## src/rtl/pipe_pkg.sv

```systemverilog
// pipe_pkg: shared definitions for the MEM/WB pipeline boundary.
//   - default control/data widths of the stage payload
//   - bit offsets of each architectural field inside the packed payload
//   - ResultSrc encodings and a small helper to build the control field
package pipe_pkg;

  localparam int CTRL_W_DEF = 3;
  localparam int DATA_W_DEF = 101;
  localparam int XLEN       = 32;

  // Control field layout: {RegWrite, ResultSrc[1:0]}
  localparam int REGWRITE_BIT  = 2;
  localparam int RESULTSRC_LSB = 0;
  localparam int RESULTSRC_W   = 2;

  // Data field layout: {ReadData, ALUResult, PCPlus4, Rd}
  localparam int RD_LSB        = 0;
  localparam int RD_W          = 5;
  localparam int PCPLUS4_LSB   = 5;
  localparam int ALURESULT_LSB = 37;
  localparam int READDATA_LSB  = 69;

  typedef enum logic [1:0] {
    RES_ALU = 2'b00,
    RES_MEM = 2'b01,
    RES_PC4 = 2'b10
  } result_src_e;

  function automatic logic [CTRL_W_DEF-1:0] make_ctrl(input logic reg_write,
                                                      input result_src_e src);
    return {reg_write, src};
  endfunction

endpackage

```

## src/rtl/pipe_skid_entry.sv

```systemverilog
// pipe_skid_entry: one payload slot (ctrl + data) with a valid flag.
// Ports:
//   clk, rst_n        clock / async active-low reset (clears everything)
//   flush             drops the entry and zeroes ctrl; data is kept
//   load              captures d_ctrl/d_data and marks the slot valid
//   unload            marks the slot empty (ignored when load is set)
//   d_ctrl, d_data    incoming payload
//   q_valid, q_ctrl, q_data   registered slot contents
module pipe_skid_entry
  import pipe_pkg::*;
#(
  parameter int CTRL_W = CTRL_W_DEF,
  parameter int DATA_W = DATA_W_DEF
) (
  input  logic              clk,
  input  logic              rst_n,
  input  logic              flush,
  input  logic              load,
  input  logic              unload,
  input  logic [CTRL_W-1:0] d_ctrl,
  input  logic [DATA_W-1:0] d_data,
  output logic              q_valid,
  output logic [CTRL_W-1:0] q_ctrl,
  output logic [DATA_W-1:0] q_data
);

  logic              valid_r;
  logic [CTRL_W-1:0] ctrl_r;
  logic [DATA_W-1:0] data_r;

  // Slot state: flush beats load, load beats unload; data survives a flush.
  always_ff @(posedge clk or negedge rst_n) begin
    if (!rst_n) begin
      valid_r <= 1'b0;
      ctrl_r  <= '0;
      data_r  <= '0;
    end else if (flush) begin
      valid_r <= 1'b0;
      ctrl_r  <= '0;
    end else if (load) begin
      valid_r <= 1'b1;
      ctrl_r  <= d_ctrl;
      data_r  <= d_data;
    end else if (unload) begin
      valid_r <= 1'b0;
    end else begin
      valid_r <= valid_r;
    end
  end

  assign q_valid = valid_r;
  assign q_ctrl  = ctrl_r;
  assign q_data  = data_r;

endmodule

```

## src/rtl/wb_pipe_stage.sv

```systemverilog
// wb_pipe_stage: elastic valid/ready pipeline register for the MEM->WB boundary.
// Ports:
//   clk, rst_n                  clock / async active-low reset
//   in_valid, in_ready          upstream handshake
//   in_ctrl, in_data            upstream payload
//   out_valid, out_ready        downstream handshake
//   out_ctrl, out_data          registered payload to WB
//   flush                       kill every held entry at this edge
//   stall_cnt                   saturating count of out_valid & !out_ready cycles
// SKID=1 gives a registered in_ready backed by a one-entry skid slot;
// SKID=0 gives a combinational in_ready with no extra storage.
module wb_pipe_stage
  import pipe_pkg::*;
#(
  parameter int CTRL_W = CTRL_W_DEF,
  parameter int DATA_W = DATA_W_DEF,
  parameter int SKID   = 1,
  parameter int CNT_W  = 16
) (
  input  logic              clk,
  input  logic              rst_n,
  input  logic              in_valid,
  output logic              in_ready,
  input  logic [CTRL_W-1:0] in_ctrl,
  input  logic [DATA_W-1:0] in_data,
  output logic              out_valid,
  input  logic              out_ready,
  output logic [CTRL_W-1:0] out_ctrl,
  output logic [DATA_W-1:0] out_data,
  input  logic              flush,
  output logic [CNT_W-1:0]  stall_cnt
);

  logic              in_xfer_s;
  logic              out_xfer_s;
  logic              m_free_s;
  logic              m_load_s;
  logic              m_unload_s;
  logic [CTRL_W-1:0] m_src_ctrl_s;
  logic [DATA_W-1:0] m_src_data_s;
  logic              skid_valid_s;
  logic [CTRL_W-1:0] skid_ctrl_s;
  logic [DATA_W-1:0] skid_data_s;
  logic [CNT_W-1:0]  stall_cnt_r;

  // Handshake decode and main-register load control. An input arriving in a
  // flush cycle is discarded, so it never counts as a transfer.
  always_comb begin
    in_xfer_s  = in_valid & in_ready & ~flush;
    out_xfer_s = out_valid & out_ready;
    m_free_s   = ~out_valid | out_ready;
    m_load_s   = m_free_s & (skid_valid_s | in_xfer_s);
    m_unload_s = out_xfer_s & ~m_load_s;
    // The skid slot always holds older data than the current input.
    if (skid_valid_s) begin
      m_src_ctrl_s = skid_ctrl_s;
      m_src_data_s = skid_data_s;
    end else begin
      m_src_ctrl_s = in_ctrl;
      m_src_data_s = in_data;
    end
  end

  pipe_skid_entry #(
    .CTRL_W (CTRL_W),
    .DATA_W (DATA_W)
  ) u_main (
    .clk     (clk),
    .rst_n   (rst_n),
    .flush   (flush),
    .load    (m_load_s),
    .unload  (m_unload_s),
    .d_ctrl  (m_src_ctrl_s),
    .d_data  (m_src_data_s),
    .q_valid (out_valid),
    .q_ctrl  (out_ctrl),
    .q_data  (out_data)
  );

  generate
    if (SKID != 0) begin : g_skid
      logic skid_load_s;
      logic skid_unload_s;

      // Park an accepted input when M is busy and not draining; hand the
      // parked entry to M as soon as M frees up.
      assign skid_load_s   = in_xfer_s & ~m_free_s;
      assign skid_unload_s = m_free_s & skid_valid_s;

      pipe_skid_entry #(
        .CTRL_W (CTRL_W),
        .DATA_W (DATA_W)
      ) u_skid (
        .clk     (clk),
        .rst_n   (rst_n),
        .flush   (flush),
        .load    (skid_load_s),
        .unload  (skid_unload_s),
        .d_ctrl  (in_ctrl),
        .d_data  (in_data),
        .q_valid (skid_valid_s),
        .q_ctrl  (skid_ctrl_s),
        .q_data  (skid_data_s)
      );

      // Straight from a flop, so out_ready never reaches in_ready.
      assign in_ready = ~skid_valid_s;
    end else begin : g_noskid
      assign skid_valid_s = 1'b0;
      assign skid_ctrl_s  = '0;
      assign skid_data_s  = '0;
      assign in_ready     = out_ready | ~out_valid;
    end
  endgenerate

  // Back-pressure counter: saturates at all-ones, frozen during flush.
  always_ff @(posedge clk or negedge rst_n) begin
    if (!rst_n) begin
      stall_cnt_r <= '0;
    end else if (flush) begin
      stall_cnt_r <= stall_cnt_r;
    end else if (out_valid & ~out_ready & (stall_cnt_r != {CNT_W{1'b1}})) begin
      stall_cnt_r <= stall_cnt_r + {{(CNT_W-1){1'b0}}, 1'b1};
    end else begin
      stall_cnt_r <= stall_cnt_r;
    end
  end

  assign stall_cnt = stall_cnt_r;

endmodule

```

## config.mk

```make
export PLATFORM = asap7
export DESIGN_NAME = wb_pipe_stage
export DESIGN_NICKNAME = d
export VERILOG_FILES = /design/src/rtl/pipe_pkg.sv /design/src/rtl/pipe_skid_entry.sv /design/src/rtl/wb_pipe_stage.sv
export SDC_FILE = /design/constraint.sdc
export NUM_CORES = 1
export LEC_CHECK = 0
export ABC_AREA = 1
export BUFFER_PORTS_ARGS = -buffer_cell BUFx4_ASAP7_75t_R
export CAP_MARGIN = 20
export CORE_ASPECT_RATIO = 1.2
export CORE_MARGIN = 1.2
export CORE_UTILIZATION = 54
export CORNER = WC
export CTS_CLUSTER_DIAMETER = 20
export DETAILED_ROUTE_END_ITERATION = 10
export PLACE_DENSITY = 0.79
export RECOVER_POWER = 100
export SYNTH_ARGS = -nofsm -noshare
export SYNTH_HDL_FRONTEND = slang
export SYNTH_HIERARCHICAL = 1
export SYNTH_MINIMUM_KEEP_SIZE = 0
export SYNTH_SLANG_ARGS = --single-unit
```

## constraint.sdc

```tcl
# times in ps, capacitances in fF
create_clock -name clk -period 487 [get_ports clk]
set_clock_uncertainty 10 [all_clocks]
set_input_delay 24.35 -clock clk [delete_from_list [all_inputs] [get_ports clk]]
set_output_delay 24.35 -clock clk [all_outputs]
set_load 5 [all_outputs]
```

* Yosys cells after proc, flatten, opt, wreduce, memory -nomap -nowiden
Index checks and enable logic that the tools add are counted.
W data, S select, Z words.
** Word-level totals
- Logic and storage cells :: 45
- Bits in registers :: 226
- Output and inout bits :: 122
- Bits of input ports :: 109
** Operators by class
- Equality and inequality tests :: 1
- Muxes and demuxes :: 12
- Bitwise operators :: 17
- Reductions and logical operators :: 7
- Add/subtract/negate cells :: 1
** Operators by type and width (number)
- $mux W101 :: 1
- $add A16 B1 Y16 const B :: 1
- $ne A16 B16 Y1 const B :: 1
- $mux W3 :: 5
- $and A1 B1 Y1 :: 9
- $mux W1 :: 6
- $not A1 Y1 :: 6
- $reduce_and A2 Y1 :: 3
- $reduce_bool A3 Y1 :: 2
- $reduce_bool A2 Y1 :: 2
- $or A1 B1 Y1 :: 2

* Longest topological paths before layout
Gate-level depths: netlist (run 1).
- Depth in word-level cells :: 10
- Depth in mapped cells :: 10
- Depth with buffers taken out :: 7

* Hierarchy
Netlist (run 1), hierarchy kept.
** Modules (own cells, without submodules)
- pipe_skid_entry :: sequential area each 39.803 um^2, area each 101.914 um^2, cells each 574, instances 2
- wb_pipe_stage :: sequential area each 6.065 um^2, area each 38.258 um^2, cells each 371, instances 1

* Least setup slack after synthesis (run 1)
OpenSTA, ideal clock, no wires.
- Path kind :: reg-to-reg
- Start :: reg g_skid.u_skid.valid_r, in the netlist g_skid.u_skid/q_valid
- End :: reg g_skid.u_skid.data_r[36], in the netlist g_skid.u_skid/q_data[36]
- Required time :: 441.4 ps
- Buffers on the path :: 3
- Data arrival time :: 434.4 ps
- Setup slack :: 6.9 ps
- Setup time :: 35.6 ps
- Clock period less this slack :: 480.1 ps
- Cell stages (with the launch flop) :: 9
- Cells stage by stage :: DFFASRHQNx1 -> INVx1 -> INVx1 -> BUFx2 -> AND5x1 -> BUFx6f -> BUFx3 -> NAND3x2 -> NAND2x2
** On the way
- Longest elaborated chain between the ends :: 5
** RTL lines
- start: declaration :: line pipe_skid_entry.sv:27 : logic valid_r;
- start signal: assignment :: line pipe_skid_entry.sv:47 : valid_r <= valid_r;
- $not A1 Y1 :: line wb_pipe_stage.sv:107 : assign in_ready = ~skid_valid_s;
- $and A1 B1 Y1 (2 in series) :: line wb_pipe_stage.sv:49 : in_xfer_s = in_valid & in_ready & ~flush;
- $and A1 B1 Y1 :: line wb_pipe_stage.sv:87 : assign skid_load_s = in_xfer_s & ~m_free_s;
- named net g_skid.skid_load_s :: line wb_pipe_stage.sv:82 : logic skid_load_s;
- $reduce_and A2 Y1 (no source line)
- end signal: assignment :: line pipe_skid_entry.sv:43 : data_r <= d_data;
- end: declaration :: line pipe_skid_entry.sv:29 : logic [DATA_W-1:0] data_r;
The timed path passes the listed nets, and every way through them passes these cells.
A chain may end at the register's enable or synchronous reset.

* Worst setup path after layout (run 1)
- Start :: reg g_skid.u_skid.valid_r, in the netlist g_skid.u_skid/q_valid
- End :: reg g_skid.u_skid.data_r[75], in the netlist g_skid.u_skid/q_data[75]
Same word-level chain as after synthesis.

==> flow_metrics.tcl, run 1 <==
set metrics [dict create \
    hold_viol 0 \
    path_cells "INVx3, INVx1, AND5x2, INVx6, BUFx2, OAI21x1, NAND2x2" \
    hp-class "in2reg" \
    die_area_um2 556.1 \
    drive_gt1_share_pct 45.01 \
    status "complete, but fails checks" \
    root_buffer "BUFx8" \
    yosys_register_bits 226 \
    synthTopCellsByArea "DFFASRHQNx1, NAND3x2, OAI21x1, NAND2x2, NAND3x1" \
    grt_pass1_vias 15410 \
    fp.coreArea_um2 442.4 \
    synth_fa_ha_area_share_pct 0 \
    slew_headroom_pct -53.52 \
    max_cap_violations 0 \
    netlist_instances 1519 \
    top_usage_layer "M3" \
    final_cell_mix "BUFx2, INVx1, BUFx4" \
    pin_count 231 \
    die_h_um 25.59 \
    crit_path_start_kind "flip-flop" \
    grt_max_degree 106 \
    tritoncts "built" \
    dp.cells 2094 \
    final_antenna_net_count 0 \
    gr-usage-m2_pct 24.10 \
    violations "slew limit" \
    rsz0062_at_grt "no" \
    syn_area_per_cell_um2 0.1594 \
    clock-sinks 226 \
    min_period_ps 475.2 \
    grt_usage_pct 11.06 \
    die_x_um 21.73 \
    cts_max_path_buffers 3 \
    ys_seq_area_share_pct 35.39 \
    clk_latency_ps 117 \
    synth_top_cell_area_share_pct 35.39 \
    viasPerCell 6.628 \
    area_growth_pct 22.69 \
    cp_slowest_cell "DFFASRHQNx1" \
    yosysWarningCount 34 \
    layout_commonest_cell "BUFx2" \
    clkTransAtPathRegs_ps 24 \
    final_cells 2403 \
    drt_first_pass_iters 3 \
    leakage_nw 2952 \
    m3_usage_pct 24.80 \
    wl_per_cell_um 2.110 \
    cp.required_ps 561 \
    fin_crit_sh_pct 97.57 \
    fin_setup_tns_ps 0 \
    via_count 15930 \
    ir_drop_mv 2.142 \
    drv_slew 210 \
    setup_violations 0 \
    grtUsagem4_pct 2.443 \
    path_class "reg2reg" \
    grt.overflow.total 0 \
    end_kind "flip-flop" \
    synthSimpleGateAreaFrac_pct 38.56 \
    wirelength_um 5070 \
    critPathMaxFanout 26 \
    gp_congestion 0.5515 \
    slowest_delay_ps 104 \
    cts_buffers 15 \
    synthXorXnorAreaFrac_pct 0.5962 \
    start_util_pct 54.72 \
    final_nets 2334 \
    drc 0 \
    portBuffers 230 \
    htree_levels 1 \
    fmax_mhz 2104 \
    synth_comb_area_leader "simple AND/OR/NAND/NOR gates" \
    num_rows 85 \
    grt_first_pass_wirelength_um 8113 \
    netlist_area_um2 242.1 \
    cts_setup_buffers 0 \
    worstPathArrival_ps 549 \
    synth-compound-area-share_pct 14.60 \
    yosysTopAreaCell "DFFASRHQNx1" \
    worstMarginPinSlew_ps 491.3 \
    antennaDiodeCount 0 \
    powerDensity_mw_per_mm2 4891 \
    ys_types 30 \
    hpwl_um 3354 \
    first_iter_violations 272 \
]
## critical path, delay by kind of cell (launching register included)
family,cells,cell delay [ps]
compound gates,1,39
buf+inv,4,196
flops,1,104
simple gates,2,81
## cells in the mapped netlist (all sizes together)
cell type,n
INV,241
NAND2,240
DFFASRHQN,226
OAI21,212
NAND3,211
BUF,115
AND2,106
AO21,106
NOR2,30
AOI21,9
XOR2,9
OA21,3
TIEHI,3
AND3,2
NOR3,2
OR2,2
AND4,1
AND5,1
## sequential cells by signal (all words and copies together), names as in the netlist
signal                 cells
stall_cnt                 16
g_skid.u_skid/q_ctrl       3
g_skid.u_skid/q_valid      1
u_main/q_ctrl              3
u_main/q_valid             1
g_skid.u_skid/q_data     101
u_main/q_data            101
## cell families after synthesis
group	count (synthesis)
buffers and inverters	356
DFF	226
xor gates and xnor gates	9
and+or+nand+nor	595
AOI/OAI and AO/OA	330
other	3
## through the flow
step                      setup slack [ps]  util (%)  area, µm²  total power [mW]  hold WS, ps
after floorplan                      6.904         -      251.8            0.9503       -13.90
final                                11.83     67.13      297.0             1.453        4.346
after global routing                 3.193     67.13      297.0             1.501      0.03501
after CTS                            2.793     67.68      299.4             1.462       0.2505
after detailed placement             21.80     61.78      273.3             1.096        32.90
after global placement               29.30     61.78      273.3             1.087        33.65
## worst paths after layout
path / startpoint / end / slack (ps) / depth (start not counted)
min in group asynchronous: rst_n / u_main/q_data[73] / 49 / 5
min: in_data[45] / g_skid.u_skid/q_data[45] / 4 / 5
max in group asynchronous: rst_n / u_main/q_data[80] / 219 / 5
max: g_skid.u_skid/q_valid / g_skid.u_skid/q_data[75] / 12 / 7
min reg2reg: stall_cnt[15] / stall_cnt[15] / 85 / 1
max reg2reg: g_skid.u_skid/q_valid / g_skid.u_skid/q_data[75] / 12 / 7
## repair_timing
action | 4_1_cts | 5_1_grt
endpoints found under the hold margin | 278 | 5
hold buffers | 279 | 5
pin swaps | 0 | 0
setup endpoints to repair | 1 | 30
## per-layer routing
| layer | part of all wire, % | routed length (µm) |
|---|---|---|
| M5 | 3.1 | 158 |
| M3 | 54 | 2728 |
| M7 | 0 | 0 |
| M2 | 34 | 1707 |
| M6 | 0 | 0 |
| M4 | 9.4 | 476 |
## layout make-up
type	count	area, µm²
multi-input cells	934	128.1
clock buffers	20	5.176
well taps	170	4.957
tie cells	226	9.885
inverters	241	11.21
repair buffers	581	51.54
clock inverters	5	0.4666
flip-flops and latches	226	85.67
fillers	2002	145.4
## report_power, final
part	internal, mW	switching [mW]
clock	0.177	0.157
combinational	0.252	0.377
sequential	0.458	0.0289
No activity file was read; power rests on OpenSTA's default activity.
==> inputs of run 2 (changes only) <==
CORE_UTILIZATION = 35   (was 54)
CTS_BUF_LIST = BUFx16f_ASAP7_75t_R   (was unset)
MAX_ROUTING_LAYER = M5   (was unset)
PLACE_DENSITY = unset   (was 0.79)
==> run 2 against run 1 <==
Effect of this change: the run still ends with slew limit unresolved; critical path type unchanged; global-route usage is 0.81 points lower; first-iteration DRC count is 24% lower; total power is 1.2% higher; count of clock-buffer cells in the layout is 3 lower; utilization is 24 points lower; combinational power is 2% lower; hold slack better by 12 ps; non-clock buffer count is 49 lower; sequential power hardly changed; cell count is 0.29% lower; cell area is 1.3% lower.
==> flow_metrics.tcl, run 2 (same netlist as run 1, synthesis figures left out) <==
set metrics [dict create \
    status "complete, but fails checks" \
    violations "slew limit" \
    wl_per_cell_um 2.229 \
    cts_buffers 16 \
    fmax_mhz 2158 \
    reg2reg_slack_ps 24 \
    path_class "reg2reg" \
    min_period_ps 463.4 \
    max_cap_violations 0 \
    hold_viol 0 \
    grt_pass1_vias 15190 \
    fp.coreArea_um2 684.6 \
    die_h_um 31.21 \
    first_iter_violations 207 \
    cts_max_path_buffers 3 \
    antennaDiodeCount 0 \
    cp.required_ps 538 \
    drive_gt1_share_pct 42.86 \
    critPathMaxFanout 14 \
    clk_latency_ps 96 \
    drc 0 \
    crit_path_start_kind "flip-flop" \
    hpwl_um 3710 \
    slew_headroom_pct -61.64 \
    grt_first_pass_wirelength_um 8432 \
    final_cell_mix "BUFx2, INVx1, BUFx4" \
    root_buffer "BUFx16f" \
    num_rows 106 \
    leakage_nw 2895 \
    finalPower_mw 1.470 \
    layout_setup_ws_ps 23.58 \
    portBuffers 230 \
    post-place-ws_ps 40.26 \
    worstMarginPinSlew_ps 517.3 \
    via_count 15310 \
    grt_max_degree 68 \
    gp_congestion 0.5876 \
    cts_setup_buffers 0 \
    cp_slowest_cell "DFFASRHQNx1" \
    powerDensity_mw_per_mm2 5015 \
    fin_setup_tns_ps 0 \
    final_nets 2286 \
    dp.cells 2156 \
    drv_slew 68 \
    die_x_um 26.41 \
    timing.hold.ws_ps 16.19 \
    worstPathArrival_ps 515 \
    critPathTopFamily "buffers and inverters" \
    grt.overflow.total 0 \
    pin_count 231 \
    tritoncts "built" \
    start_util_pct 35.36 \
    viasPerCell 6.388 \
    setup_violations 0 \
    wirelength_um 5341 \
    layout_commonest_cell "BUFx2" \
    htree_levels 1 \
    rsz0062_at_grt "no" \
    hp-class "in2reg" \
    area_growth_pct 21.08 \
    grt_usage_pct 10.25 \
    die_area_um2 824.2 \
    clock-sinks 226 \
    slowest_delay_ps 108 \
    final_cells 2396 \
    fin_crit_sh_pct 95.16 \
    drt_first_pass_iters 4 \
    final_antenna_net_count 0 \
    ir_drop_mv 1.995 \
    path_cells "INVx4, AO21x1, OA21x2, BUFx2, BUFx6f, NAND3x1, NAND2x2" \
    clkTransAtPathRegs_ps 21 \
    crit_buf_inv 3 \
    end_kind "flip-flop" \
]
[run 2: final timing paths]
path,start,endpoint,depth (start not counted)
max,g_skid.u_skid/q_valid,u_main/q_data[16],7
min,flush,u_main/q_data[92],5
max reg2reg,g_skid.u_skid/q_valid,u_main/q_data[16],7
min reg2reg,stall_cnt[15],stall_cnt[15],1
max in group asynchronous,rst_n,g_skid.u_skid/q_data[12],4
min in group asynchronous,rst_n,u_main/q_data[12],4
[run 2: worst min-delay path: stages]
cell and delay (ps):
BUFx2 25, BUFx12f 30, INVx13 21, NAND3x2 26, NAND2x2 12
[run 2: what timing repair did]
item,4_1_cts,5_1_grt
hold buffers,215,0
hold endpoints to repair,223,0
endpoints found under the setup margin,0,1
[run 2: area by class of cell]
| class | count | area (µm²) |
|---|---|---|
| Fill cell | 3280 | 391.5 |
| Inverter | 241 | 11.33 |
| Tap cell | 212 | 6.182 |
| Timing Repair Buffer | 532 | 48.54 |
| Clock buffer | 17 | 5.453 |
| Multi-Input combinational cell | 934 | 125.2 |
| Tie cell | 226 | 9.885 |
| Clock inverter | 8 | 0.8311 |
| Sequential cell | 226 | 85.67 |
[run 2: power breakdown]
group          internal (mW)  total [mW]  switching, mW
clock network          0.193       0.361          0.168
registers              0.458       0.488         0.0287
logic                  0.247       0.621          0.372
[run 2: metrics by stage]
stage / cell area [µm²] / utilization, %
finish: 293.1 / 42.81
global route: 293.1 / 42.81
CTS: 298.5 / 43.60
detailed placement: 276.4 / 40.38
global placement: 276.4 / 40.38
floorplan: 251.8 / -
[run 2: metal layers]
layer  wire [µm]  GRT usage (%)  share of wire [%]  vias up
M7             0              -                  0        -
M6             0              -                  0        0
M5           161          1.611                3.0        0
M4           285          1.331                5.3      147
M3          2803          17.02                 52      595
M2          2091          18.14                 39     8797
M1             -              -                  -     5766
==> inputs of run 3 (changes only) <==
ABC_AREA = unset   (was 1)
==> run 3 against run 2 <==
Effect of this change: the run still ends with slew limit unresolved; sequential power about the same; area after synthesis down 29%; count of clock-buffer cells in the layout down 2; register-to-register slack worse by 5 ps; largest power group is now registers.
==> flow_metrics.tcl, run 3 <==
set metrics [dict create \
    grt_max_degree 107 \
    leakage_nw 2369 \
    powerDensity_mw_per_mm2 5838 \
    worstPathArrival_ps 520 \
    drv_slew 111 \
    clk_latency_ps 95 \
    ir_drop_mv 2.255 \
    hp-class "in2reg" \
    m3_usage_pct 16.99 \
    p_comb_share_pct 34.6 \
    setup_violations 0 \
    worstMarginPinSlew_ps 513.0 \
    max_cap_violations 0 \
    crit_path_start_kind "flip-flop" \
    design_area_um2 214.2 \
    fmax_mhz 2134 \
    power_frac_seq_pct 39.1 \
    final_cell_mix "INVx1, BUFx4, DFFASRHQNx1, TIEHIx1, AND3x1" \
    netlist_instances 1243 \
    path_cells "OR4x2, OR4x1, NAND2x1, OR5x1, XNOR2x1" \
    fin_crit_sh_pct 96.23 \
    layout_commonest_cell "INVx1" \
    rsz0062_at_grt "no" \
    crit_buf_inv 0 \
    status "complete, but fails checks" \
    via_count 12650 \
    cts_setup_buffers 0 \
    syn_area_per_cell_um2 0.1388 \
    gr-usage-m2_pct 19.33 \
    grt_first_pass_wirelength_um 6485 \
    clkTransAtPathRegs_ps 21 \
    end_kind "flip-flop" \
    htree_levels 1 \
    slew_headroom_pct -60.32 \
    grt_pass1_vias 12070 \
    place_area_um2 201.5 \
    ys_async_sr_fraction_pct 100.0 \
    root_buffer "BUFx16f" \
    cts_buffers 15 \
    switching_share_pct 33.16 \
    layout_setup_ws_ps 18.37 \
    antennaDiodeCount 0 \
    critPathMaxFanout 10 \
    synth_top_flop_cell "DFFASRHQNx1" \
    drt_first_pass_iters 4 \
    portBuffers 230 \
    hpwl_um 2696 \
    gp_congestion 0.5768 \
    pin_count 231 \
    clock-sinks 226 \
    die_area_um2 605.8 \
    num_rows 89 \
    wirelength_um 4202 \
    grt.overflow.total 0 \
    synthTopCellsByArea "DFFASRHQNx1, AO21x2, AND3x1, AO21x1, INVx1" \
    yosysWarningCount 34 \
    path_class "reg2reg" \
    first_iter_violations 274 \
    area_growth_pct 24.13 \
    viasPerCell 6.544 \
    critPathTopFamily "simple AND/OR/NAND/NOR gates" \
    synth_top_cell_area_share_pct 49.65 \
    ys_types 30 \
    synthTopCellsByCount "INVx1, DFFASRHQNx1, AND3x1" \
    yosysMostFrequentCell "INVx1" \
    tritoncts "built" \
    final_nets 1856 \
    cts_max_path_buffers 3 \
    final_antenna_net_count 0 \
    die_x_um 22.67 \
    start_util_pct 35.56 \
    netlist_area_um2 172.6 \
    drc 0 \
    p_sw_mw 0.4147 \
    yosysTopAreaCell "DFFASRHQNx1" \
    ys_seq_area_share_pct 49.65 \
    drive_gt1_share_pct 39.66 \
    yosys_register_bits 226 \
    cp.required_ps 538 \
    cp_slowest_cell "DFFASRHQNx1" \
    slowest_delay_ps 115 \
    min_period_ps 468.6 \
    violations "slew limit" \
    fin_setup_tns_ps 0 \
    clockPowerShare_pct 26.3 \
    grtUsagem4_pct 1.801 \
    post-place-ws_ps 40.44 \
    timing.hold.ws_ps 7.107 \
    grt_usage_pct 10.75 \
    die_h_um 26.72 \
    intPower_mw 0.8335 \
    top_usage_layer "M2" \
    fp.coreArea_um2 485.3 \
    wl_per_cell_um 2.174 \
    hold_viol 0 \
]
-- run 3: cell count changes in the layout (fill, tap and decap cells not counted), moves of 8 or more --
cell | previous run | this run
OAI21x1 | 212 | 2
AND3x1 | 2 | 203
AO21x2 | 0 | 180
NAND2x2 | 164 | 1
BUFx2 | 248 | 115
NAND3x1 | 128 | 1
NAND3x2 | 83 | 0
NAND2x1 | 76 | 9
AO21x1 | 106 | 128
NOR2x1 | 25 | 3
BUFx6f | 25 | 5
BUFx3 | 18 | 4
XOR2x2 | 9 | 0
AOI21x1 | 9 | 1
-- run 3: timing repair --
| item | 4_1_cts | 5_1_grt |
|---|---|---|
| endpoints found under the hold margin | 172 | 0 |
| setup endpoints to repair | 1 | 0 |
| hold buffers | 105 | 0 |
-- run 3: worst paths after layout --
| kind | start | endpoint | slack (ps) | cells after the start |
|---|---|---|---|---|
| max in group asynchronous | rst_n | u_main/q_data[79] | 212 | 4 |
| min in group asynchronous | rst_n | g_skid.u_skid/q_data[30] | 47 | 4 |
| setup reg to reg | stall_cnt[0] | stall_cnt[10] | 18 | 5 |
| hold / removal | in_ctrl[0] | g_skid.u_skid/q_ctrl[0] | 7 | 4 |
| hold reg to reg | stall_cnt[15] | stall_cnt[15] | 78 | 1 |
| setup / recovery | stall_cnt[0] | stall_cnt[10] | 18 | 5 |
-- run 3: logic make-up (layout without fill, tap and decap cells) --
kind of cell	after synthesis	count (layout)	share of synthesized area [%]
xor+xnor	10	10	0.9801
buf+inv	336	625	13.37
flops	226	226	49.65
simple gates	347	347	17.93
other cells	3	226	0.07604
compound gates	321	321	18.00
-- run 3: metrics by stage --
step	total power, mW	utilization, %	instances
detailed placement	0.9174	41.52	1803
floorplan	0.7874	-	1466
CTS	1.261	44.25	1933
global route	1.295	44.14	1933
finish	1.250	44.14	1933
global placement	0.9153	41.52	1803
-- run 3: worst min-delay path: stages --
cell and delay, ps:
BUFx4 35, INVx1 12, NAND2x1 10, OA211x2 48
-- run 3: power groups by stage --
stage	logic (mW)	clock network (mW)	registers, mW
CTS	0.437	0.336	0.488
global placement	0.421	0	0.494
global route	0.454	0.348	0.493
floorplan	0.295	0	0.492
finish	0.433	0.329	0.488
detailed placement	0.422	0	0.495
-- run 3: area by class of cell --
| cell class | instances | area, µm² |
|---|---|---|
| Multi-Input combinational cell | 678 | 63.58 |
| Tap cell | 178 | 5.190 |
| Clock buffer | 15 | 4.811 |
| Tie cell | 226 | 9.885 |
| Sequential cell | 226 | 85.67 |
| Fill cell | 2520 | 271.1 |
| Timing Repair Buffer | 360 | 33.71 |
| Clock inverter | 10 | 0.6707 |
| Inverter | 240 | 10.69 |
-- run 3: routing by layer --
layer	vias up	routed length, µm
M7	-	0
M6	0	0
M5	0	171
M4	148	347
M3	717	2031
M2	7043	1651
M1	4741	-
